$ cat src/rtl/rex_game_ctrl_if.sv
`default_nettype none
// ---------------------------------------------------------------------------
// rex_game_ctrl_if : control inputs and status outputs of the game sequencer
// Rev 1.0
// ---------------------------------------------------------------------------
interface rex_game_ctrl_if #(
    parameter int Y_W     = 8,
    parameter int SCORE_W = 14
) ();
    logic               tick;
    logic               Start;
    logic               Jump;
    logic               Duck;
    logic               Pause;
    logic               collision;
    logic               q_Init;
    logic               q_Run;
    logic               q_Jump;
    logic               q_Duck;
    logic               q_Pause;
    logic               q_Stop;
    logic [Y_W-1:0]     rex_y;
    logic [SCORE_W-1:0] score;
    logic [SCORE_W-1:0] hi_score;
    logic [2:0]         speed_lvl;

    modport master (
        output tick, Start, Jump, Duck, Pause, collision,
        input  q_Init, q_Run, q_Jump, q_Duck, q_Pause, q_Stop,
        input  rex_y, score, hi_score, speed_lvl
    );

    modport slave (
        input  tick, Start, Jump, Duck, Pause, collision,
        output q_Init, q_Run, q_Jump, q_Duck, q_Pause, q_Stop,
        output rex_y, score, hi_score, speed_lvl
    );
endinterface
`default_nettype wire

$ cat src/rtl/rex_game_ctrl.sv
`default_nettype none
// ---------------------------------------------------------------------------
// rex_game_ctrl : game-state sequencer (jump physics, score, speed level)
// Rev 1.0
// ---------------------------------------------------------------------------
module rex_game_ctrl #(
    parameter int JUMP_V0    = 12,
    parameter int GRAVITY    = 1,
    parameter int Y_W        = 8,
    parameter int SCORE_W    = 14,
    parameter int SPEED_STEP = 100
) (
    input  wire             ClkPort,
    input  wire             Reset_n,
    rex_game_ctrl_if.slave  bus
);
    localparam int                 SUB_W       = (SPEED_STEP > 1) ? $clog2(SPEED_STEP) : 1;
    localparam logic [SCORE_W-1:0] c_SCORE_MAX = {SCORE_W{1'b1}};
    localparam logic [SUB_W-1:0]   c_SUB_LAST  = SUB_W'(SPEED_STEP - 1);
    localparam logic [2:0]         c_SPEED_MAX = 3'd7;

    typedef enum logic [2:0] {
        S_INIT  = 3'd0,
        S_RUN   = 3'd1,
        S_JUMP  = 3'd2,
        S_DUCK  = 3'd3,
        S_PAUSE = 3'd4,
        S_STOP  = 3'd5
    } state_t;

    state_t                 r_state;
    state_t                 w_state_nxt;
    state_t                 r_saved;
    state_t                 w_saved_nxt;

    logic [Y_W-1:0]         r_rex_y;
    logic signed [Y_W-1:0]  r_vel;
    logic [SCORE_W-1:0]     r_score;
    logic [SCORE_W-1:0]     r_hi;
    logic [SUB_W-1:0]       r_sub;
    logic                   r_bump;
    logic [2:0]             r_speed;

    logic signed [Y_W+1:0]  w_sum;
    logic                   w_landed;
    logic                   w_clear;
    logic                   w_score_adv;
    logic                   w_score_inc;
    logic                   w_launch;
    logic                   w_fly;
    logic                   w_land;

    always_ff @(posedge ClkPort or negedge Reset_n) begin
        if (!Reset_n) begin
            r_state <= S_INIT;
            r_saved <= S_RUN;
        end else begin
            r_state <= w_state_nxt;
            r_saved <= w_saved_nxt;
        end
    end

    // Collision and Pause pre-empt the tick update so a frozen frame really is frozen.
    always_comb begin
        w_state_nxt = r_state;
        w_saved_nxt = r_saved;
        w_clear     = 1'b0;
        w_score_adv = 1'b0;
        w_launch    = 1'b0;
        w_fly       = 1'b0;
        w_land      = 1'b0;
        w_sum       = $signed({2'b00, r_rex_y}) + $signed({{2{r_vel[Y_W-1]}}, r_vel});
        w_landed    = w_sum[Y_W+1] || (w_sum == '0);

        case (r_state)
            S_INIT: begin
                if (bus.Start) begin
                    w_state_nxt = S_RUN;
                    w_clear     = 1'b1;
                end
            end
            S_RUN, S_DUCK: begin
                if (bus.collision) begin
                    w_state_nxt = S_STOP;
                end else if (bus.Pause) begin
                    w_state_nxt = S_PAUSE;
                    w_saved_nxt = r_state;
                end else begin
                    w_score_adv = bus.tick;
                    if (bus.Jump) begin
                        w_state_nxt = S_JUMP;
                        w_launch    = 1'b1;
                    end else if (bus.Duck) begin
                        w_state_nxt = S_DUCK;
                    end else begin
                        w_state_nxt = S_RUN;
                    end
                end
            end
            S_JUMP: begin
                if (bus.collision) begin
                    w_state_nxt = S_STOP;
                end else if (bus.Pause) begin
                    w_state_nxt = S_PAUSE;
                    w_saved_nxt = S_JUMP;
                end else if (bus.tick) begin
                    w_score_adv = 1'b1;
                    if (w_landed) begin
                        w_land      = 1'b1;
                        w_state_nxt = bus.Duck ? S_DUCK : S_RUN;
                    end else begin
                        w_fly = 1'b1;
                    end
                end
            end
            S_PAUSE: begin
                if (bus.Start) begin
                    w_state_nxt = S_INIT;
                end else if (bus.Pause) begin
                    w_state_nxt = (r_saved == S_DUCK && !bus.Duck) ? S_RUN : r_saved;
                end
            end
            S_STOP: begin
                if (bus.Start) begin
                    w_state_nxt = S_RUN;
                    w_clear     = 1'b1;
                end
            end
            default: w_state_nxt = S_INIT;
        endcase

        w_score_inc = w_score_adv && (r_score != c_SCORE_MAX);
    end

    always_ff @(posedge ClkPort or negedge Reset_n) begin
        if (!Reset_n) begin
            r_rex_y <= '0;
            r_vel   <= '0;
            r_score <= '0;
            r_hi    <= '0;
            r_sub   <= '0;
            r_bump  <= 1'b0;
            r_speed <= '0;
        end else begin
            if (w_clear) begin
                r_rex_y <= '0;
                r_vel   <= '0;
            end else if (w_launch) begin
                r_vel   <= Y_W'(JUMP_V0);
            end else if (w_land) begin
                r_rex_y <= '0;
                r_vel   <= '0;
            end else if (w_fly) begin
                r_rex_y <= w_sum[Y_W-1:0];
                r_vel   <= r_vel - Y_W'(GRAVITY);
            end

            if (w_clear) begin
                r_score <= '0;
            end else if (w_score_inc) begin
                r_score <= r_score + 1'b1;
            end

            // Score is frozen throughout STOP, so this settles on the entry cycle.
            if (r_state == S_STOP && r_score > r_hi) begin
                r_hi <= r_score;
            end

            // Modulo sub-counter marks each SPEED_STEP boundary; level follows a cycle later.
            if (w_clear) begin
                r_sub  <= '0;
                r_bump <= 1'b0;
            end else begin
                r_bump <= w_score_inc && (r_sub == c_SUB_LAST);
                if (w_score_inc) begin
                    r_sub <= (r_sub == c_SUB_LAST) ? '0 : r_sub + 1'b1;
                end
            end

            if (w_clear) begin
                r_speed <= '0;
            end else if (r_bump && r_speed != c_SPEED_MAX) begin
                r_speed <= r_speed + 1'b1;
            end
        end
    end

    assign bus.q_Init    = (r_state == S_INIT);
    assign bus.q_Run     = (r_state == S_RUN);
    assign bus.q_Jump    = (r_state == S_JUMP);
    assign bus.q_Duck    = (r_state == S_DUCK);
    assign bus.q_Pause   = (r_state == S_PAUSE);
    assign bus.q_Stop    = (r_state == S_STOP);
    assign bus.rex_y     = r_rex_y;
    assign bus.score     = r_score;
    assign bus.hi_score  = r_hi;
    assign bus.speed_lvl = r_speed;
endmodule
`default_nettype wire

$ cat src/flat_wrapper.sv
// flat-port wrapper written by rule: the top's interface ports become plain ports
module rex_game_ctrl_flat 
#(
    parameter int JUMP_V0    = 12,
    parameter int GRAVITY    = 1,
    parameter int Y_W        = 8,
    parameter int SCORE_W    = 14,
    parameter int SPEED_STEP = 100
)
  (ClkPort, Reset_n, bus_tick, bus_Start, bus_Jump, bus_Duck, bus_Pause, bus_collision, bus_q_Init, bus_q_Run, bus_q_Jump, bus_q_Duck, bus_q_Pause, bus_q_Stop, bus_rex_y, bus_score, bus_hi_score, bus_speed_lvl);
  rex_game_ctrl_if #(.Y_W(Y_W), .SCORE_W(SCORE_W)) bus_i ();
  input  wire ClkPort;
  input  wire Reset_n;
  input wire logic [$bits(bus_i.tick)-1:0] bus_tick;
  input wire logic [$bits(bus_i.Start)-1:0] bus_Start;
  input wire logic [$bits(bus_i.Jump)-1:0] bus_Jump;
  input wire logic [$bits(bus_i.Duck)-1:0] bus_Duck;
  input wire logic [$bits(bus_i.Pause)-1:0] bus_Pause;
  input wire logic [$bits(bus_i.collision)-1:0] bus_collision;
  output wire logic [$bits(bus_i.q_Init)-1:0] bus_q_Init;
  output wire logic [$bits(bus_i.q_Run)-1:0] bus_q_Run;
  output wire logic [$bits(bus_i.q_Jump)-1:0] bus_q_Jump;
  output wire logic [$bits(bus_i.q_Duck)-1:0] bus_q_Duck;
  output wire logic [$bits(bus_i.q_Pause)-1:0] bus_q_Pause;
  output wire logic [$bits(bus_i.q_Stop)-1:0] bus_q_Stop;
  output wire logic [$bits(bus_i.rex_y)-1:0] bus_rex_y;
  output wire logic [$bits(bus_i.score)-1:0] bus_score;
  output wire logic [$bits(bus_i.hi_score)-1:0] bus_hi_score;
  output wire logic [$bits(bus_i.speed_lvl)-1:0] bus_speed_lvl;
  assign bus_i.tick = bus_tick;
  assign bus_i.Start = bus_Start;
  assign bus_i.Jump = bus_Jump;
  assign bus_i.Duck = bus_Duck;
  assign bus_i.Pause = bus_Pause;
  assign bus_i.collision = bus_collision;
  assign bus_q_Init = bus_i.q_Init;
  assign bus_q_Run = bus_i.q_Run;
  assign bus_q_Jump = bus_i.q_Jump;
  assign bus_q_Duck = bus_i.q_Duck;
  assign bus_q_Pause = bus_i.q_Pause;
  assign bus_q_Stop = bus_i.q_Stop;
  assign bus_rex_y = bus_i.rex_y;
  assign bus_score = bus_i.score;
  assign bus_hi_score = bus_i.hi_score;
  assign bus_speed_lvl = bus_i.speed_lvl;
  rex_game_ctrl #(.JUMP_V0(JUMP_V0), .GRAVITY(GRAVITY), .Y_W(Y_W), .SCORE_W(SCORE_W), .SPEED_STEP(SPEED_STEP)) u_core (.ClkPort(ClkPort), .Reset_n(Reset_n), .bus(bus_i));
endmodule
$ cat config.mk
export PLATFORM = asap7
export DESIGN_NAME = rex_game_ctrl_flat
export DESIGN_NICKNAME = d
export VERILOG_FILES = /design/src/rtl/rex_game_ctrl_if.sv /design/src/rtl/rex_game_ctrl.sv /design/src/flat_wrapper.sv
export SDC_FILE = /design/constraint.sdc
export NUM_CORES = 1
export LEC_CHECK = 0
export BUFFER_PORTS_ARGS = -buffer_cell BUFx4_ASAP7_75t_R
export CAP_MARGIN = 20
export CORE_ASPECT_RATIO = 2
export CORE_UTILIZATION = 50
export CORNER = TC
export CTS_CLUSTER_SIZE = 24
export DETAILED_ROUTE_END_ITERATION = 7
export PLACE_DENSITY = 0.78
export SKIP_CTS_REPAIR_TIMING = 1
export SYNTH_ARGS = -nofsm -noshare
export SYNTH_HDL_FRONTEND = slang
export SYNTH_SLANG_ARGS = --single-unit
$ cat constraint.sdc
# times in ps, capacitances in fF
create_clock -name ClkPort -period 460 [get_ports ClkPort]
set_clock_uncertainty 5 [all_clocks]
set_input_delay 23 -clock ClkPort [delete_from_list [all_inputs] [get_ports ClkPort]]
set_output_delay 23 -clock ClkPort [all_outputs]
set_load 1 [all_outputs]
==> metrics, run 1 <==
gr ovfl total 0; register area 23.1 sq um; R2R Setup Slk 9 ps; R2R Path Start u_core.bus.rex_y[0]$_DFFE_PN0P_; share of cells above drive strength 1 35.8%; Hold Vio Cnt, Final 0; Worst-Skew Late Latency 61 ps; area of the multi-input gates 33.1 sq um; Final #Nets 586; die width 9.83 um; Net Sw Frac 39.8%; Critical Setup Path Class flip-flop to flip-flop; FP Rows 57; cells along the critical path OR2x2 -> FAx1 -> XNOR2x1 -> XNOR2x2 -> OR4x1 -> AO21x1 -> OR4x1 -> AO211x2 -> AND3x2 -> AO32x1; Tot GR Track Use 9.29%; Async S/R FF share, synth 100%; status finished clean; Mapped Cells 463; most frequent cells in the layout 71 x INVx1, 61 x BUFx4, 61 x DFFASRHQNx1, 61 x TIEHIx1, 33 x NAND2x1; Pleak 57.8 nW; largest net degree at the start of global routing 62; Final setup viols 0; final WL 1.29 mm; Main synth FF type DFFASRHQNx1; max-slew violations 0; # IOs 53; Post-Route Setup TNS 0 ps; Max Fclk 2220 MHz; first-pass GRT wire length 2.08 mm; post-DR vias/cell 6.70; clock buffer count from CTS 9; nature of the critical path startpoint flip-flop; CP Capture Type flip-flop; Internal Power 501 uW; fillers 650; Die Area 174 sq um; CP Data Arrival Time 501 ps; Post-Place Cells 675; Logic pwr share 55.6%; initial core utilization 51.2%; Longest Clk Path Bufs 2; syn_area_per_cell 0.132 sq um; CTS tree built; FF-to-FF path depth 10; worst-margin pin slew 146 ps; required time of the critical path 510 ps; First DRT Iteration DRCs 108; unrepaired setup endpoints after global routing no; synth warn 1; period utilization 98.0%; Power Density 11,300 mW/mm^2; Mapped Area 61.3 sq um; reg-to-reg endpoint u_core.bus.rex_y[7]$_DFFE_PN0P_; largest fanout on the critical path 12; htree depth 3; via count of the first global-routing pass 4,380; Seq/Total Area, Yosys 37.7%; Final min period 451 ps; drt pass-1 iters 3; Clk network pwr share 15.4%; Core Box Area 120 sq um; commonest non-fill, non-tap cell in the layout INVx1; Max IR drop VDD 0.00267 V; unique cell type count in the Yosys netlist 42; ANT nets after route 0; P_sw 331 uW; vias 4,654; Total Power 832 uW; die extent in y 17.7 um; CTS Sinks 61; final std cells w/o fill 695; class of the worst hold path input pin to async pin; drt drc 0; CP peak stage delay 72 ps; slew margin rel. 54.5%; Min Hold Slack 9.02 ps; max capacitance violation total 0; Root Driver BUFx4; utilization after layout 61.6%; CP most frequent cell OR4x1; drt wl/cell 1.85 um; slowest stage cell, crit path DFFASRHQNx1; Final GP Congestion 0.553; #FFs+latches synth 61; Post-DP HPWL 1.01 mm; # diodes 0; I/O Buffers 52; clock transition at the registers of the reported paths 22 ps; power share of the sequential group 29.0%; P&R area growth vs syn 20.3%
[flip-flops by register name, summed over array words and instances, names as in the netlist]
| signal | count |
|---|---|
| u_core.bus.hi_score | 14 |
| u_core.bus.score | 14 |
| u_core.bus.rex_y | 8 |
| u_core.r_vel | 8 |
| u_core.r_sub | 7 |
| u_core.bus.speed_lvl | 3 |
| u_core.r_saved | 3 |
| u_core.r_state | 3 |
| u_core.r_bump | 1 |
[power by group through the flow]
stage | clock, mW | sequential (mW) | combinational [mW]
final | 0.128 | 0.241 | 0.463
after global routing | 0.134 | 0.245 | 0.481
after global placement | 0 | 0.243 | 0.452
after CTS | 0.129 | 0.241 | 0.458
after floorplan | 0 | 0.228 | 0.374
after detailed placement | 0 | 0.244 | 0.457
[final cells by class]
type	instances	share of cell area (%)
multi-input combinational	306	44.8
tie	61	3.62
timing repair buffer	66	8.86
tap	114	4.51
sequential	61	31.4
inverter	72	4.29
clock inverter	2	0.198
clock buffer	13	2.31
[kinds of logic after synthesis]
| logic type | synth area share (%) |
|---|---|
| and+or+nand+nor | 23.0 |
| AOI/OAI and AO/OA | 23.0 |
| buffers and inverters | 8.28 |
| DFF | 37.7 |
| xor gates and xnor gates | 6.33 |
| adders and majority gates | 1.62 |
| other | 0.0713 |
[per-layer routing]
layer | vias to the layer above | GRT usage [%] | routed length, um
M7 | - | 0 | 0
M5 | 0 | 2.16 | 30
M2 | 2630 | 16.0 | 386
M1 | 1746 | - | -
M6 | 0 | 0 | 0
M4 | 36 | 2.09 | 75
M3 | 242 | 24.0 | 796
[synthesized netlist by cell type, types with 2 or more instances]
master	instances	area, sq um
OR3x1	21	1.84
BUFx2	17	1.24
OAI21x1	11	1.28
AO22x2	2	0.292
AO21x1	20	1.75
BUFx6f	2	0.292
AOI22x1	5	0.729
OA222x2	4	0.700
AND3x1	27	2.36
OR4x1	8	0.816
DFFASRHQNx1	61	23.1
OA31x2	2	0.437
NOR3x1	3	0.481
AND2x2	31	2.71
AND4x1	5	0.510
AO22x1	4	0.525
OR2x2	12	1.05
XOR2x2	3	0.481
OA21x2	30	3.06
NAND2x1	33	2.89
OA211x2	14	1.63
BUFx3	3	0.262
NOR2x1	11	0.962
XNOR2x2	19	3.05
AOI21x1	6	0.700
INVx1	71	3.11
XNOR2x1	2	0.350
AO221x1	6	0.875
AO32x1	12	1.40
MAJx2	6	0.787
[stage by stage]
stage                     setup slack [ps]  instance area [sq um]
after floorplan                       7.97                   63.9
after global placement                20.7                   71.4
after detailed placement              13.9                   71.4
after CTS                             11.1                   73.3
after global routing                  1.55                   73.7
final                                 9.02                   73.7
[how the worst max path moves through the flow]
stage	from	to	slack [ps]	cells past startpoint
final	u_core.bus.rex_y[0]$_DFFE_PN0P_	u_core.bus.rex_y[7]$_DFFE_PN0P_	9	10
after global routing	u_core.bus.rex_y[0]$_DFFE_PN0P_	u_core.bus.rex_y[7]$_DFFE_PN0P_	2	10
after CTS	u_core.bus.rex_y[0]$_DFFE_PN0P_	u_core.bus.rex_y[7]$_DFFE_PN0P_	11	10
after detailed placement	u_core.bus.rex_y[0]$_DFFE_PN0P_	u_core.bus.rex_y[0]$_DFFE_PN0P_	14	10
after global placement	u_core.bus.rex_y[0]$_DFFE_PN0P_	u_core.bus.rex_y[0]$_DFFE_PN0P_	21	10
after floorplan	u_core.r_vel[0]$_DFFE_PN0P_	u_core.bus.rex_y[4]$_DFFE_PN0P_	8	12
[worst max-delay path, delay by kind of cell (launching register included)]
family          cells  cell delay (ps)
simple gates        4              154
fa+ha+maj           1               34
compound gates      3              102
xor+xnor            2               75
flops               1               72
No activity file was read; power rests on OpenSTA's default activity.
==> run 2: changes to the inputs <==
--- a/config.mk
+++ b/config.mk
@@ -10,6 +10,7 @@
 export CORE_ASPECT_RATIO = 2
 export CORE_UTILIZATION = 50
 export CORNER = TC
+export CTS_BUF_LIST = BUFx8_ASAP7_75t_R
 export CTS_CLUSTER_SIZE = 24
 export DETAILED_ROUTE_END_ITERATION = 7
 export PLACE_DENSITY = 0.78
==> metrics, run 2 (synthesized netlist as in run 1, its figures left out) <==
Final GP Congestion 0.553 (unchanged); max-slew violations 0 (unchanged); Min Hold Slack -0.694 ps (was 9.02 ps); Longest Clk Path Bufs 2 (unchanged); utilization after layout 61.5% (was 61.6%); status finished with violations (was finished clean); Final setup viols 0 (unchanged); period utilization 98.8% (was 98.0%); drt wl/cell 1.86 um (was 1.85 um); via count of the first global-routing pass 4,394 (was 4,380); clock buffer count from CTS 9 (unchanged); P_sw 333 uW (was 331 uW); max capacitance violation total 0 (unchanged); die extent in y 17.7 um (unchanged); final WL 1.29 mm (about the same); Post-Place Cells 675 (unchanged); # diodes 0 (unchanged); nature of the critical path startpoint flip-flop (unchanged); Crit path max-delay family simple AND/OR/NAND/NOR gates (unchanged); gr ovfl total 0 (unchanged); Root Driver BUFx8 (was BUFx4); Net Sw Frac 39.8% (about the same); Max IR drop VDD 0.00264 V (was 0.00267 V); setup ws final 5.63 ps (was 9.02 ps); Die Area 174 sq um (unchanged); violated checks negative hold slack; worst-margin pin slew 186 ps (was 146 ps); Logic pwr share 54.9% (was 55.6%); DP Area 71.4 sq um (unchanged); CP most frequent cell OR4x1 (unchanged); WP buf/inv 0 (unchanged); unrepaired setup endpoints after global routing no (unchanged); largest fanout on the critical path 15 (was 12); drt drc 0 (unchanged); CP Data Arrival Time 495 ps (was 501 ps); largest net degree at the start of global routing 62 (unchanged); slew margin rel. 41.7% (was 54.5%); slowest stage cell, crit path DFFASRHQNx1 (unchanged); # IOs 53 (unchanged); Critical Setup Path Class flip-flop to flip-flop (unchanged); drt pass-1 iters 4 (was 3); fin area 73.6 sq um (was 73.7 sq um); Power Density 11,400 mW/mm^2 (was 11,300 mW/mm^2); First DRT Iteration DRCs 130 (was 108); Internal Power 505 uW (was 501 uW); Max Fclk 2200 MHz (was 2220 MHz); most frequent cells in the layout 71 x INVx1, 61 x DFFASRHQNx1, 61 x TIEHIx1, 52 x BUFx4, 33 x NAND2x1 (was 71 x INVx1, 61 x BUFx4, 61 x DFFASRHQNx1, 61 x TIEHIx1, 33 x NAND2x1); I/O Buffers 52 (unchanged); Core Box Area 120 sq um (unchanged); CP Capture Type flip-flop (unchanged); class of the worst hold path input pin to async pin (unchanged); Worst-Skew Late Latency 53 ps (was 61 ps); first-pass GRT wire length 2.08 mm (about the same); Final min period 454 ps (was 451 ps); CP peak stage delay 71 ps (was 72 ps); FP Rows 57 (unchanged); initial core utilization 51.2% (unchanged); CTS Sinks 61 (unchanged); Tot GR Track Use 9.34% (was 9.29%); power share of the sequential group 28.8% (was 29.0%); required time of the critical path 500 ps (was 510 ps); Clk network pwr share 16.3% (was 15.4%); final std cells w/o fill 691 (was 695); die width 9.83 um (unchanged); share of cells above drive strength 1 35.4% (was 35.8%); cells along the critical path OR2x2 -> FAx1 -> XNOR2x1 -> XNOR2x2 -> OR4x1 -> AO21x1 -> OR4x1 -> AO211x2 -> AND3x2 -> AO32x1 (unchanged); htree depth 3 (unchanged); post-DR vias/cell 6.67 (was 6.70); Final #Nets 582 (was 586); ANT nets after route 0 (unchanged); Post-DP HPWL 1.01 mm (unchanged); Post-Place Setup Slack 13.9 ps (unchanged); Post-Route Setup TNS 0 ps (unchanged); Pleak 57.5 nW (was 57.8 nW); Total Power 838 uW (was 832 uW); Hold Vio Cnt, Final 1 (was 0); clock transition at the registers of the reported paths 15 ps (was 22 ps); vias 4,611 (was 4,654); P&R area growth vs syn 20.0% (was 20.3%); commonest non-fill, non-tap cell in the layout INVx1 (unchanged); CTS tree built (unchanged)
==> run 2: cell count changes in the layout (fill, tap and decap cells not counted), sizes merged <==
cell	change
INV	+3
BUF	-7
==> run 2: power by group through the flow <==
stage	registers (mW)	logic, mW	clock network [mW]
3_5_place_dp	0.244	0.457	0
3_3_place_gp	0.243	0.452	0
2_1_floorplan	0.228	0.374	0
5_1_grt	0.246	0.478	0.143
6_report	0.242	0.460	0.137
4_1_cts	0.241	0.459	0.138
==> run 2: final cells by class <==
type | instances | area (sq um)
fill | 647 | 46.1
tap | 114 | 3.32
tie | 61 | 2.67
clock buffer | 10 | 1.75
clock inverter | 5 | 0.321
inverter | 72 | 3.16
multi-input combinational | 306 | 33.1
sequential | 61 | 23.1
timing repair buffer | 62 | 6.17
==> run 2: final timing paths <==
path	start	end	slack, ps	depth (start not counted)
max in group asynchronous	Reset_n	u_core.r_saved[0]$_DFFE_PN1P_	376	2
worst max-delay path	u_core.bus.rex_y[0]$_DFFE_PN0P_	u_core.bus.rex_y[7]$_DFFE_PN0P_	6	10
worst max register to register	u_core.bus.rex_y[0]$_DFFE_PN0P_	u_core.bus.rex_y[7]$_DFFE_PN0P_	6	10
min in group ClkPort	bus_Start	u_core.bus.speed_lvl[2]$_DFFE_PN0P_	14	3
worst min-delay path	Reset_n	u_core.bus.hi_score[0]$_DFFE_PN0P_	-0.7	2
worst min register to register	u_core.bus.speed_lvl[2]$_DFFE_PN0P_	u_core.bus.speed_lvl[2]$_DFFE_PN0P_	54	1
==> run 2: per-layer routing <==
metal  track usage, %  wire [um]
M3               24.0        796
M5               2.72         31
M6                  0          0
M2               16.1        386
M4               1.69         71
M7                  0          0
